==> src/rtl/fifo_umbral_if.sv <==
// Handshake and status bundle between a lane producer/consumer and fifo_umbral.
// The master drives push/pop requests and thresholds; the slave (the FIFO) returns data and flags.
interface fifo_umbral_if #(
  parameter int DATA_WIDTH = 6,
  parameter int ADDR_WIDTH = 3
);
  logic                  wr_enable;
  logic                  rd_enable;
  logic [DATA_WIDTH-1:0] data_in;
  logic [ADDR_WIDTH-1:0] umbral_L;
  logic [ADDR_WIDTH-1:0] umbral_H;
  logic [DATA_WIDTH-1:0] data_out;
  logic                  valid_out;
  logic                  empty;
  logic                  full;
  logic                  almost_empty;
  logic                  almost_full;
  logic                  error;
  logic [ADDR_WIDTH:0]   count;

  modport master (
    output wr_enable, rd_enable, data_in, umbral_L, umbral_H,
    input  data_out, valid_out, empty, full, almost_empty, almost_full, error, count
  );

  modport slave (
    input  wr_enable, rd_enable, data_in, umbral_L, umbral_H,
    output data_out, valid_out, empty, full, almost_empty, almost_full, error, count
  );
endinterface

==> src/rtl/fifo_umbral.sv <==
// Single-clock lane FIFO with registered read data, threshold flags and a sticky
// overflow/underflow error; its empty flag feeds maquina_estados.
module fifo_umbral #(
  parameter int DATA_WIDTH = 6,
  parameter int ADDR_WIDTH = 3
) (
  input  logic          clk,
  input  logic          reset_L,
  fifo_umbral_if.slave  bus
);
  localparam int                  DEPTH   = 2 ** ADDR_WIDTH;
  localparam logic [ADDR_WIDTH:0] DEPTH_C = (ADDR_WIDTH + 1)'(DEPTH);

  logic [DATA_WIDTH-1:0] mem [DEPTH];
  logic [ADDR_WIDTH-1:0] wr_ptr;
  logic [ADDR_WIDTH-1:0] rd_ptr;
  logic [ADDR_WIDTH:0]   count_q;
  logic [ADDR_WIDTH:0]   count_next;
  logic [DATA_WIDTH-1:0] data_out_q;
  logic                  valid_q;
  logic                  error_q;

  logic is_empty;
  logic is_full;
  logic wr_ok;
  logic rd_ok;
  logic bad_req;

  // A read on an empty FIFO is never bypassed by a same-cycle write,
  // and a write into a full FIFO is only taken when a read frees a slot.
  always_comb begin
    // NOTE: every signal gets a default before any branch so no latch is inferred.
    is_empty   = (count_q == '0);
    is_full    = (count_q == DEPTH_C);
    wr_ok      = bus.wr_enable && (!is_full || bus.rd_enable);
    rd_ok      = bus.rd_enable && !is_empty;
    bad_req    = (bus.wr_enable && is_full && !bus.rd_enable) ||
                 (bus.rd_enable && is_empty);
    count_next = count_q;
    case ({wr_ok, rd_ok})
      2'b10:   count_next = count_q + 1'b1;
      2'b01:   count_next = count_q - 1'b1;
      default: count_next = count_q;
    endcase
  end

  // NOTE: the storage array has no reset; only the pointers and count define which words are live.
  always_ff @(posedge clk) begin
    if (wr_ok) begin
      mem[wr_ptr] <= bus.data_in;
    end
  end

  // NOTE: sequential state uses non-blocking assignments so every register samples pre-edge values.
  always_ff @(posedge clk or negedge reset_L) begin
    if (!reset_L) begin
      wr_ptr     <= '0;
      rd_ptr     <= '0;
      count_q    <= '0;
      data_out_q <= '0;
      valid_q    <= 1'b0;
      error_q    <= 1'b0;
    end else begin
      if (wr_ok) begin
        wr_ptr <= wr_ptr + 1'b1;
      end
      if (rd_ok) begin
        data_out_q <= mem[rd_ptr];
        rd_ptr     <= rd_ptr + 1'b1;
      end
      valid_q <= rd_ok;
      count_q <= count_next;
      if (bad_req) begin
        error_q <= 1'b1;
      end
    end
  end

  // Flags follow the thresholds combinationally so a threshold change shows up the same cycle.
  assign bus.empty        = is_empty;
  assign bus.full         = is_full;
  assign bus.almost_empty = (count_q <= {1'b0, bus.umbral_L});
  assign bus.almost_full  = (count_q >= {1'b0, bus.umbral_H});
  assign bus.count        = count_q;
  assign bus.data_out     = data_out_q;
  assign bus.valid_out    = valid_q;
  assign bus.error        = error_q;

endmodule

==> src/flat_wrapper.sv <==
// flat-port wrapper written by rule: the top's interface ports become plain ports
module fifo_umbral_flat 
#(
  parameter int DATA_WIDTH = 6,
  parameter int ADDR_WIDTH = 3
)
  (clk, reset_L, bus_wr_enable, bus_rd_enable, bus_data_in, bus_umbral_L, bus_umbral_H, bus_data_out, bus_valid_out, bus_empty, bus_full, bus_almost_empty, bus_almost_full, bus_error, bus_count);
  fifo_umbral_if #(.DATA_WIDTH(DATA_WIDTH), .ADDR_WIDTH(ADDR_WIDTH)) bus_i ();
  input  logic clk;
  input  logic reset_L;
  input wire logic [$bits(bus_i.wr_enable)-1:0] bus_wr_enable;
  input wire logic [$bits(bus_i.rd_enable)-1:0] bus_rd_enable;
  input wire logic [$bits(bus_i.data_in)-1:0] bus_data_in;
  input wire logic [$bits(bus_i.umbral_L)-1:0] bus_umbral_L;
  input wire logic [$bits(bus_i.umbral_H)-1:0] bus_umbral_H;
  output wire logic [$bits(bus_i.data_out)-1:0] bus_data_out;
  output wire logic [$bits(bus_i.valid_out)-1:0] bus_valid_out;
  output wire logic [$bits(bus_i.empty)-1:0] bus_empty;
  output wire logic [$bits(bus_i.full)-1:0] bus_full;
  output wire logic [$bits(bus_i.almost_empty)-1:0] bus_almost_empty;
  output wire logic [$bits(bus_i.almost_full)-1:0] bus_almost_full;
  output wire logic [$bits(bus_i.error)-1:0] bus_error;
  output wire logic [$bits(bus_i.count)-1:0] bus_count;
  assign bus_i.wr_enable = bus_wr_enable;
  assign bus_i.rd_enable = bus_rd_enable;
  assign bus_i.data_in = bus_data_in;
  assign bus_i.umbral_L = bus_umbral_L;
  assign bus_i.umbral_H = bus_umbral_H;
  assign bus_data_out = bus_i.data_out;
  assign bus_valid_out = bus_i.valid_out;
  assign bus_empty = bus_i.empty;
  assign bus_full = bus_i.full;
  assign bus_almost_empty = bus_i.almost_empty;
  assign bus_almost_full = bus_i.almost_full;
  assign bus_error = bus_i.error;
  assign bus_count = bus_i.count;
  fifo_umbral #(.DATA_WIDTH(DATA_WIDTH), .ADDR_WIDTH(ADDR_WIDTH)) u_core (.clk(clk), .reset_L(reset_L), .bus(bus_i));
endmodule
==> config.mk <==
export PLATFORM = ihp-sg13g2
export DESIGN_NAME = fifo_umbral_flat
export DESIGN_NICKNAME = d
export VERILOG_FILES = /design/src/rtl/fifo_umbral_if.sv /design/src/rtl/fifo_umbral.sv /design/src/flat_wrapper.sv
export SDC_FILE = /design/constraint.sdc
export NUM_CORES = 1
export LEC_CHECK = 0
export BUFFER_PORTS_ARGS = -buffer_cell sg13g2_buf_2
export CORE_ASPECT_RATIO = 0.5
export CORE_MARGIN = 18
export CORE_UTILIZATION = 30
export DETAILED_ROUTE_END_ITERATION = 12
export GPL_ROUTABILITY_DRIVEN = 0
export GPL_TIMING_DRIVEN = 0
export PLACE_DENSITY = 0.49
export SYNTH_ARGS = -nofsm -noshare
export SYNTH_HDL_FRONTEND = slang
export SYNTH_SLANG_ARGS = --single-unit
==> constraint.sdc <==
create_clock -name clk -period 1.48 [get_ports clk]
set_input_delay 0 -clock clk [delete_from_list [all_inputs] [get_ports clk]]
set_output_delay 0 -clock clk [all_outputs]
set_load 0.01 [all_outputs]
==> impl_metrics.csv, run 1 <==
group,metric,value,unit
detailed_routing,drt_first_pass_iters,4,
synthesis,synth_seq_area_share,0.5376,
final_layout,final_cells,417,
timing,holdWs,256.7,ps
floorplan,die_w,236.2,µm
setup_path,path_cells,"buf_1 -> buf_2 -> nor2b_2 -> nand3_1 -> a221oi_1 -> dlygate4sd3_1",
floorplan,core,19620,µm²
final_layout,fin_area,7728,µm²
setup_path,critPathMaxFanout,8,
timing,maxSlewHeadroom,0.8300,
timing,fin_crit,1369,ps
timing,drv_fanout,1,
setup_path,slowest_stage,"dlygate4sd3_1",
job,maxCapViolCount,0,
placed_design,numPortBuffers,29,
grt,first_global_vias,2533,
clocking,clk_latency,300,ps
timing,fmax,0.7304,GHz
setup_path,critPathBufInv,3,
setup_path,rrSetupSlack,110,ps
final_layout,drive_above_1_share,0.1799,
clocking,clock_sinks,66,
timing,fin_ws,110.9,ps
final_layout,syn2layout_area_growth,28.48,%
outcome,status,"finished, violations left",
floorplan,die_h,136.1,µm
setup_path,crit_required,1660,ps
power_and_ir_drop,vdd_drop_max,14530,µV
floorplan,die_area,32160,µm²
timing,hold_viol,0,
clocking,ctsRootBufferMaster,"buf_8",
final_layout,nNetsFinal,421,
grt,grt_pass1_wl,17920,µm
hold_path,holdCritPathClass,"input port to async pin",
grt,antenna_found_initial,0,
setup_path,reg2reg_depth,6,
placed_design,post_dp_cell_area,6728,µm²
detailed_routing,wl,11660,µm
synthesis,avgSynthCellArea,21.10,µm²
synthesis,yosysTopAreaCellShare,0.5376,
final_layout,fillers,1205,
synthesis,synth_common_cells,"dfrbpq_1 (66), mux2_1 (48), o21ai_1 (36)",
setup_path,r2r_end,"u_core.bus.count[3]",
clocking,h-tree-depth,4,
timing,worstMarginPinSlew,426.2,ps
timing,tns,0,ps
final_layout,seq_area,3233,µm²
power_and_ir_drop,cellLeakagePower,800.6,nW
final_layout,multi_input_area,2379,µm²
clocking,clockBufferDepth,2,
detailed_routing,ant_nets,0,
floorplan,row_count,26,
detailed_routing,drt-vias-per-instance,5.688,
synthesis,synth.most_common_cell,"dfrbpq_1",
synthesis,ys_warn_count,1,
grt,grt_start_max_net_pins,17,
synthesis,syn_area,6015,µm²
detailed_routing,drc,0,
timing,slew_violations,0,
setup_path,crit_cells,6,
detailed_routing,wl_per_cell,27.97,µm
timing,fin_skew,5.446,ps
detailed_routing,vias,2372,
grt,track_usage,0.05214,
final_layout,n_antenna_cell,0,
detailed_routing,drt_iter0_drc,119,
setup_path,cp_top_family,"buffers and inverters",
clocking,cts_setup_buffers,0,
synthesis,ys_ff_latch,66,
placed_design,placed_cells_incl_taps,376,
timing,setup_viol,0,
placed_design,hpwl,8380,µm
floorplan,start_util,0.3065,
clocking,clk_pin_slew,30,ps
setup_path,reg2reg_from,"u_core.bus.count[1]",
synthesis,yosysTopAreaCell,"dfrbpq_1",
setup_path,startpoint_type,"flip-flop",
synthesis,yosys-top-cells-area,"dfrbpq_1 (54%), mux2_1 (14%), o21ai_1 (5.4%)",
setup_path,cp.arrival,1550,ps
placed_design,place_ws,24.20,ps
setup_path,critPathKind,"flip-flop to flip-flop",
timing,rsz0062_at_grt,"false",
floorplan,n_tap_cell,0,
grt,grt_overflow,0,
synthesis,synth_cell_types,34,
synthesis,netlist_instances,285,
synthesis,synth_flop_cell,"dfrbpq_1",
floorplan,num_io_pins,32,
timing,finalCritPeriodShare,0.9250,
outcome,violations,"fanout limit",
setup_path,end_kind,"flip-flop",
clocking,cts_buffers,17,
setup_path,max_stage_delay,390,ps
clocking,tritoncts,"done",
power_and_ir_drop,power.density,1100,nW/µm²
final_layout,fin_util,0.3938,
power_and_ir_drop,finalPower,8.498,mW
[repair_timing]
| action | 4_1_cts | 5_1_grt |
|---|---|---|
| hold buffers | 10 | 0 |
| endpoints found under the setup margin | 3 | 24 |
| hold endpoints to repair | 52 | 0 |
| resized for setup | 1 | 4 |
[per-layer routing]
layer,up-vias,global-route usage,routed length (µm)
Metal3,29,0.08535,5393
Metal2,1081,0.1284,6147
Metal4,0,0,123
Metal5,-,0,0
Metal1,1262,-,-
[flip-flops by register name (all words and copies together), names as in the netlist]
register / count
u_core.rd_ptr: 3
u_core.bus.error: 1
u_core.bus.valid_out: 1
u_core.bus.data_out: 6
u_core.mem: 48
u_core.bus.count: 4
u_core.wr_ptr: 3
[worst max path at each step]
stage	end	from
5_1_grt	u_core.bus.count[3]	u_core.bus.count[1]
4_1_cts	u_core.bus.count[3]	u_core.bus.count[1]
3_3_place_gp	u_core.mem[5][5]	u_core.bus.count[3]
2_1_floorplan	u_core.mem[2][0]	u_core.bus.count[3]
6_report	u_core.bus.count[3]	u_core.bus.count[1]
3_5_place_dp	u_core.mem[2][5]	u_core.bus.count[0]
[kinds of logic (layout without fill, tap and decap cells)]
logic type	after synthesis	after routing	share of synthesized area
mux	54	54	0.1828
flops	66	66	0.5376
buf+inv	34	119	0.06637
simple gates	75	75	0.1186
compound gates	48	48	0.07661
other cells	1	48	0.001207
xor+xnor	7	7	0.01689
[cells in the final DEF, fill, tap and decap left out, types with 4 or more instances in the layout]
master	count
a21oi_1	6
buf_4	4
mux2_1	48
mux4_1	6
nor2_1	4
nand3_1	7
buf_8	6
dlygate4sd3_1	10
xnor2_1	6
buf_2	41
and4_1	4
dfrbpq_1	66
nor2b_1	4
tiehi	48
inv_1	22
nand2_1	13
nand2b_1	29
nand4_1	4
buf_1	17
buf_16	17
o21ai_1	36
[layout make-up]
type                            instances  area share
Clock buffer                           17     0.09697
Multi-Input combinational cell        184      0.3078
Sequential cell                        66      0.4184
Tie cell                               48     0.04508
Inverter                               10    0.007983
Buffer                                 24     0.04367
Timing Repair Buffer                   54     0.07020
Clock inverter                         14    0.009861
[power breakdown]
group	total, mW	internal, mW	switching (mW)
combinational	2.28	1.26	1.02
sequential	3.91	3.59	0.316
clock	2.31	1.64	0.666
Power figures use the tool's default switching activity.
==> inputs of run 2 (changes only) <==
--- a/config.mk
+++ b/config.mk
@@ -12,7 +12,7 @@
 export DETAILED_ROUTE_END_ITERATION = 12
 export GPL_ROUTABILITY_DRIVEN = 0
 export GPL_TIMING_DRIVEN = 0
-export PLACE_DENSITY = 0.49
+export PLACE_DENSITY = 0.52
 export SYNTH_ARGS = -nofsm -noshare
 export SYNTH_HDL_FRONTEND = slang
 export SYNTH_SLANG_ARGS = --single-unit
==> run 2 against run 1 <==
  * The run still ends with fanout limit unresolved
  * Critical endpoint is now u_core.mem[2][1]
  * Flip-flop and latch count unchanged
  * Largest power group unchanged
  * Clock skew increased by 1.4 ps
  * Critical path type unchanged
  * Non-clock buffer count is 1 higher
  * Cell area stayed put
  * Combinational power is essentially flat
  * Die area is the same
==> impl_metrics.csv, run 2 (same netlist as run 1, synthesis figures left out) <==
group,metric,value,unit
timing,tns,0,ps
detailed_routing,drt_iter0_drc,158,
setup_path,path_cells,"buf_8 -> buf_2 -> nor3_2 -> a21oi_2 -> buf_8 -> buf_2 -> and4_1 -> buf_8 -> mux2_1",
timing,fin_skew,6.895,ps
clocking,clock_sinks,66,
detailed_routing,drt-metal2-wl,5499,µm
job,maxCapViolCount,0,
power_and_ir_drop,comb_power_share,0.266,
detailed_routing,drc,0,
outcome,violations,"fanout limit",
setup_path,reg2reg_depth,9,
power_and_ir_drop,cellLeakagePower,801.7,nW
floorplan,die_w,236.2,µm
final_layout,fillers,1198,
timing,fin_crit,1318,ps
setup_path,r2r_end,"u_core.mem[2][1]",
setup_path,cp.arrival,1490,ps
clocking,ctsRootBufferMaster,"buf_8",
timing,finalCritPeriodShare,0.8906,
grt,grt_overflow,0,
placed_design,place_ws,47.18,ps
grt,first_global_vias,2500,
final_layout,n_antenna_cell,0,
power_and_ir_drop,finalPower,8.462,mW
final_layout,nNetsFinal,422,
timing,fmax,0.7587,GHz
floorplan,die_h,136.1,µm
setup_path,slowest_stage,"dfrbpq_1",
setup_path,critPathMaxFanout,8,
floorplan,start_util,0.3065,
final_layout,seq_area,3233,µm²
detailed_routing,wl,11000,µm
grt,grt_start_max_net_pins,17,
setup_path,crit_required,1650,ps
setup_path,end_kind,"flip-flop",
floorplan,die_area,32160,µm²
timing,fin_ws,162.0,ps
outcome,status,"finished, violations left",
grt,grt_pass1_wl,17370,µm
power_and_ir_drop,intPower,6.489,mW
detailed_routing,vias,2341,
hold_path,holdCritPathClass,"input port to output port",
power_and_ir_drop,net-switching-power,1.973,mW
timing,maxSlewHeadroom,0.8297,
floorplan,row_count,26,
setup_path,critPathKind,"flip-flop to flip-flop",
final_layout,fin_util,0.3938,
placed_design,post_dp_cell_area,6735,µm²
grt,track_usage,0.05030,
final_layout,drive_above_1_share,0.1722,
setup_path,setup.worst_path.start,"u_core.bus.count[0]",
timing,setup_viol,0,
final_layout,syn2layout_area_growth,28.48,%
clocking,tritoncts,"done",
detailed_routing,dr_wl_metal4,142,µm
setup_path,cp_top_family,"buffers and inverters",
setup_path,reg2reg_from,"u_core.bus.count[0]",
timing,drv_fanout,1,
placed_design,hpwl,7715,µm
setup_path,rrSetupSlack,160,ps
timing,hold_viol,0,
clocking,clk_latency,300,ps
power_and_ir_drop,p_sw_frac,0.2331,
detailed_routing,drt_first_pass_iters,4,
final_layout,multi_input_area,2375,µm²
setup_path,crit_path_end,"u_core.mem[2][1]",
setup_path,crit_cells,9,
clocking,cts_buffers,17,
final_layout,largest-register,"u_core.mem",
final_layout,final_common_cell,"dfrbpq_1",
detailed_routing,ant_nets,0,
setup_path,startpoint_type,"flip-flop",
final_layout,final_cell_mix,"dfrbpq_1 (66), mux2_1 (48), tiehi (48)",
power_and_ir_drop,vdd_drop_max,17110,µV
grt,antenna_found_initial,0,
power_and_ir_drop,power.share.clock,0.274,
setup_path,critPathBufInv,5,
setup_path,max_stage_delay,200,ps
clocking,clk_pin_slew,30,ps
floorplan,n_tap_cell,0,
setup_path,crit_path_frequent_cell,"buf_8",
power_and_ir_drop,power.density,1095,nW/µm²
power_and_ir_drop,power_frac_seq,0.461,
final_layout,fin_area,7728,µm²
placed_design,numPortBuffers,29,
detailed_routing,wl_metal3,5353,µm
timing,worstMarginPinSlew,426.9,ps
timing,rsz0062_at_grt,"false",
final_layout,largest_reg_flops,48,
floorplan,num_io_pins,32,
clocking,cts_setup_buffers,0,
detailed_routing,wl_per_cell,26.31,µm
floorplan,core,19620,µm²
detailed_routing,drt-vias-per-instance,5.600,
clocking,h-tree-depth,4,
timing,slew_violations,0,
clocking,clockBufferDepth,2,
run 2: changes by cell type in the layout (fill, tap and decap cells not counted):
cell	change
nor2b_2	-1
buf_2	-2
nor2b_1	+1
buf_1	+3
run 2: per-layer routing:
metal	vias to the layer above	global-route usage	part of all wire
Metal1	1265	-	-
Metal2	1046	0.1179	0.50
Metal3	28	0.08685	0.49
Metal4	2	0	0.013
Metal5	-	0	0.00036
run 2: cell type report:
| type | instances | share of cell area |
|---|---|---|
| Inverter | 10 | 0.007983 |
| Clock buffer | 17 | 0.09697 |
| Timing Repair Buffer | 55 | 0.07067 |
| Tie cell | 48 | 0.04508 |
| Sequential cell | 66 | 0.4184 |
| Clock inverter | 14 | 0.009861 |
| Multi-Input combinational cell | 184 | 0.3073 |
| Buffer | 24 | 0.04367 |
run 2: how the worst min path moves through the flow:
stage	from	to	slack [ps]	depth (start not counted)
final	bus_umbral_L[2]	bus_almost_empty	240	4
after global routing	bus_umbral_L[2]	bus_almost_empty	270	4
after CTS	bus_umbral_L[2]	bus_almost_empty	240	4
after detailed placement	bus_wr_enable	u_core.bus.error	220	3
after global placement	bus_wr_enable	u_core.bus.count[1]	210	2
after floorplan	reset_L	u_core.bus.count[0]	100	0
run 2: tightest hold or removal path, cell delays in order:
cell	delay [ps]
buf_2	60
nand2_1	30
a21oi_1	60
buf_2	90
run 2: per-stage QoR:
stage	instances	hold WS [ps]
3_3_place_gp	361	209.8
2_1_floorplan	332	97.01
6_report	418	239.4
4_1_cts	418	241.7
3_5_place_dp	377	224.4
5_1_grt	418	274.1
run 2: power groups by stage:
stage	logic (mW)	registers, mW	clock network [mW]
after detailed placement	2.23	3.92	0
after CTS	2.27	3.91	2.35
after floorplan	1.63	3.86	0
final	2.25	3.90	2.32
after global routing	2.50	3.97	2.44
after global placement	2.17	3.93	0
run 2: timing repair:
action	in CTS	in global routing
hold endpoints to repair	52	0
resized for setup	0	2
endpoints found under the setup margin	0	42
hold buffers	10	0
==> inputs of run 3 (changes only) <==
==> constraint.sdc (replaced) <==
create_clock -name clk -period 1.3 [get_ports clk]
set_input_delay 0 -clock clk [delete_from_list [all_inputs] [get_ports clk]]
set_output_delay 0 -clock clk [all_outputs]
set_load 0.01 [all_outputs]
==> run 3 against run 2 <==
  * The flow still finishes with violations (fanout limit)
  * Clock skew about the same
  * Die area unchanged
  * Clock-buffer cell count is the same
  * Combinational power rose by 16%
  * Core utilization up 0.33 points
  * Via count fell by 0.51%
  * Final cell count increased by 0.48%
  * Critical endpoint is now u_core.mem[1][2]
==> impl_metrics.csv, run 3 (same netlist as run 1, synthesis figures left out) <==
group,metric,value,unit
outcome,status,"finished, violations left",
outcome,violations,"fanout limit",
clocking,clk_pin_slew,30,ps
final_layout,syn2layout_area_growth,29.56,%
detailed_routing,wl,11050,µm
final_layout,seq_area,3237,µm²
grt,grt_pass1_wl,17380,µm
clocking,clockBufferDepth,2,
floorplan,start_util,0.3065,
final_layout,drive_above_1_share,0.1929,
clocking,clk_latency,300,ps
final_layout,fin_area,7793,µm²
final_layout,n_antenna_cell,0,
timing,hold_viol,0,
timing,finalCritPeriodShare,0.9212,
timing,setup_viol,0,
timing,worstMarginPinSlew,413.6,ps
hold_path,holdCritPathClass,"input port to output port",
floorplan,core,19620,µm²
grt,top_usage_layer,"Metal2",
clocking,tritoncts,"done",
detailed_routing,drt-vias-per-instance,5.545,
grt,track_usage,0.05036,
clocking,ctsRootBufferMaster,"buf_8",
setup_path,startpoint_type,"flip-flop",
setup_path,cp.arrival,1370,ps
detailed_routing,drc,0,
floorplan,die_w,236.2,µm
floorplan,num_io_pins,32,
setup_path,cp_top_family,"buffers and inverters",
placed_design,place_ws,-132.8,ps
setup_path,critPathKind,"flip-flop to flip-flop",
final_layout,fillers,1196,
timing,holdWs,235.4,ps
floorplan,die_h,136.1,µm
placed_design,post_dp_cell_area,6735,µm²
hold_path,hp-start,"bus_umbral_L[2]",
setup_path,path_cells,"buf_8 -> buf_8 -> nor3_2 -> a21oi_2 -> buf_8 -> buf_8 -> nand3_1 -> buf_2 -> mux2_1",
hold_path,min_path_cells,4,
timing,fin_ws,102.5,ps
timing,drv_fanout,1,
detailed_routing,vias,2329,
clocking,h-tree-depth,4,
detailed_routing,ant_nets,0,
placed_design,placed_cells_incl_taps,377,
setup_path,slowest_stage,"dfrbpq_2",
setup_path,reg2reg_depth,9,
setup_path,critPathBufInv,5,
floorplan,die_area,32160,µm²
setup_path,max_stage_delay,190,ps
setup_path,crit_path_frequent_cell,"buf_8",
final_layout,multi_input_area,2375,µm²
setup_path,critPathMaxFanout,8,
timing,fin_crit,1198,ps
setup_path,reg2reg_from,"u_core.bus.count[0]",
grt,grt_start_max_net_pins,17,
placed_design,numPortBuffers,29,
detailed_routing,wl_per_cell,26.32,µm
power_and_ir_drop,vdd_drop_max,19510,µV
grt,grtUsagemetal3,0.08685,
grt,first_global_vias,2505,
placed_design,hpwl,7715,µm
job,maxCapViolCount,0,
final_layout,final_cells,420,
detailed_routing,drt_first_pass_iters,4,
final_layout,final_common_cell,"dfrbpq_1",
grt,use_metal2,0.1182,
final_layout,largest-register,"u_core.mem",
floorplan,n_tap_cell,0,
setup_path,end_kind,"flip-flop",
timing,fmax,0.8350,GHz
timing,maxSlewHeadroom,0.8351,
timing,fin_skew,6.625,ps
final_layout,largest_reg_flops,48,
setup_path,r2r_end,"u_core.mem[1][2]",
floorplan,row_count,26,
hold_path,hold_end,"bus_almost_empty",
clocking,cts_buffers,17,
detailed_routing,drt_iter0_drc,149,
timing,slew_violations,0,
grt,grt_overflow,0,
setup_path,rrSetupSlack,100,ps
final_layout,nNetsFinal,424,
power_and_ir_drop,finalPower,9.683,mW
setup_path,crit_required,1470,ps
grt,use_metal4,0,
grt,antenna_found_initial,0,
power_and_ir_drop,power.density,1243,nW/µm²
clocking,clock_sinks,66,
power_and_ir_drop,cellLeakagePower,799.3,nW
final_layout,final_cell_mix,"dfrbpq_1 (64), mux2_1 (48), tiehi (48)",
-- run 3: cell types whose count changed in the layout (fill, tap and decap cells not counted) --
cell and change:
buf_2 +4, buf_8 +2, dfrbpq_1 -2, buf_4 +1, dfrbpq_2 +2, buf_1 -5
-- run 3: cell type report --
| cell class | instances | area share |
|---|---|---|
| plain buffers | 24 | 0.04354 |
| clock buffers | 17 | 0.09616 |
| clock inverters | 14 | 0.009779 |
| inverters | 10 | 0.007916 |
| multi-input cells | 184 | 0.3048 |
| flip-flops and latches | 66 | 0.4154 |
| tie cells | 48 | 0.04470 |
| repair buffers | 57 | 0.07776 |
-- run 3: worst register-to-register path: cells and delay by family (launching register included) --
family | cells | stage delay, ps
AOI/OAI and AO/OA | 1 | 90
muxes | 1 | 190
DFF | 1 | 190
buffers and inverters | 5 | 470
and+or+nand+nor | 2 | 140
-- run 3: what timing repair did --
item	in CTS	in global routing
hold buffers	10	0
endpoints found under the hold margin	52	0
gates resized for setup	5	11
setup buffers	0	2
setup endpoints to repair	48	50
pin swaps	1	1
-- run 3: stage by stage --
step                        util  setup TNS, ps
after floorplan                -              0
after global placement    0.3373              0
after detailed placement  0.3432          -4060
after CTS                 0.3942              0
after global routing      0.3971         -2.597
final                     0.3971              0
-- run 3: worst max-delay path by stage --
stage,start,end,slack (ps),cells past startpoint
floorplan,u_core.bus.count[3],u_core.mem[2][0],240,6
global placement,u_core.bus.count[3],u_core.mem[1][5],90,6
detailed placement,u_core.bus.count[0],u_core.mem[2][1],-130,9
CTS,u_core.bus.count[0],u_core.mem[2][1],9,9
global route,u_core.bus.count[0],u_core.mem[5][1],-3,9
finish,u_core.bus.count[0],u_core.mem[1][2],100,9
-- run 3: metal layers --
layer   vias to the layer above  wire, µm
Metal1                     1269         -
Metal2                     1046      5708
Metal3                       14      5307
Metal4                        0        37
Metal5                        -         0
-- run 3: power by group --
part	internal, mW	switching, mW
logic	1.47	1.14
clock network	1.87	0.762
registers	4.10	0.344
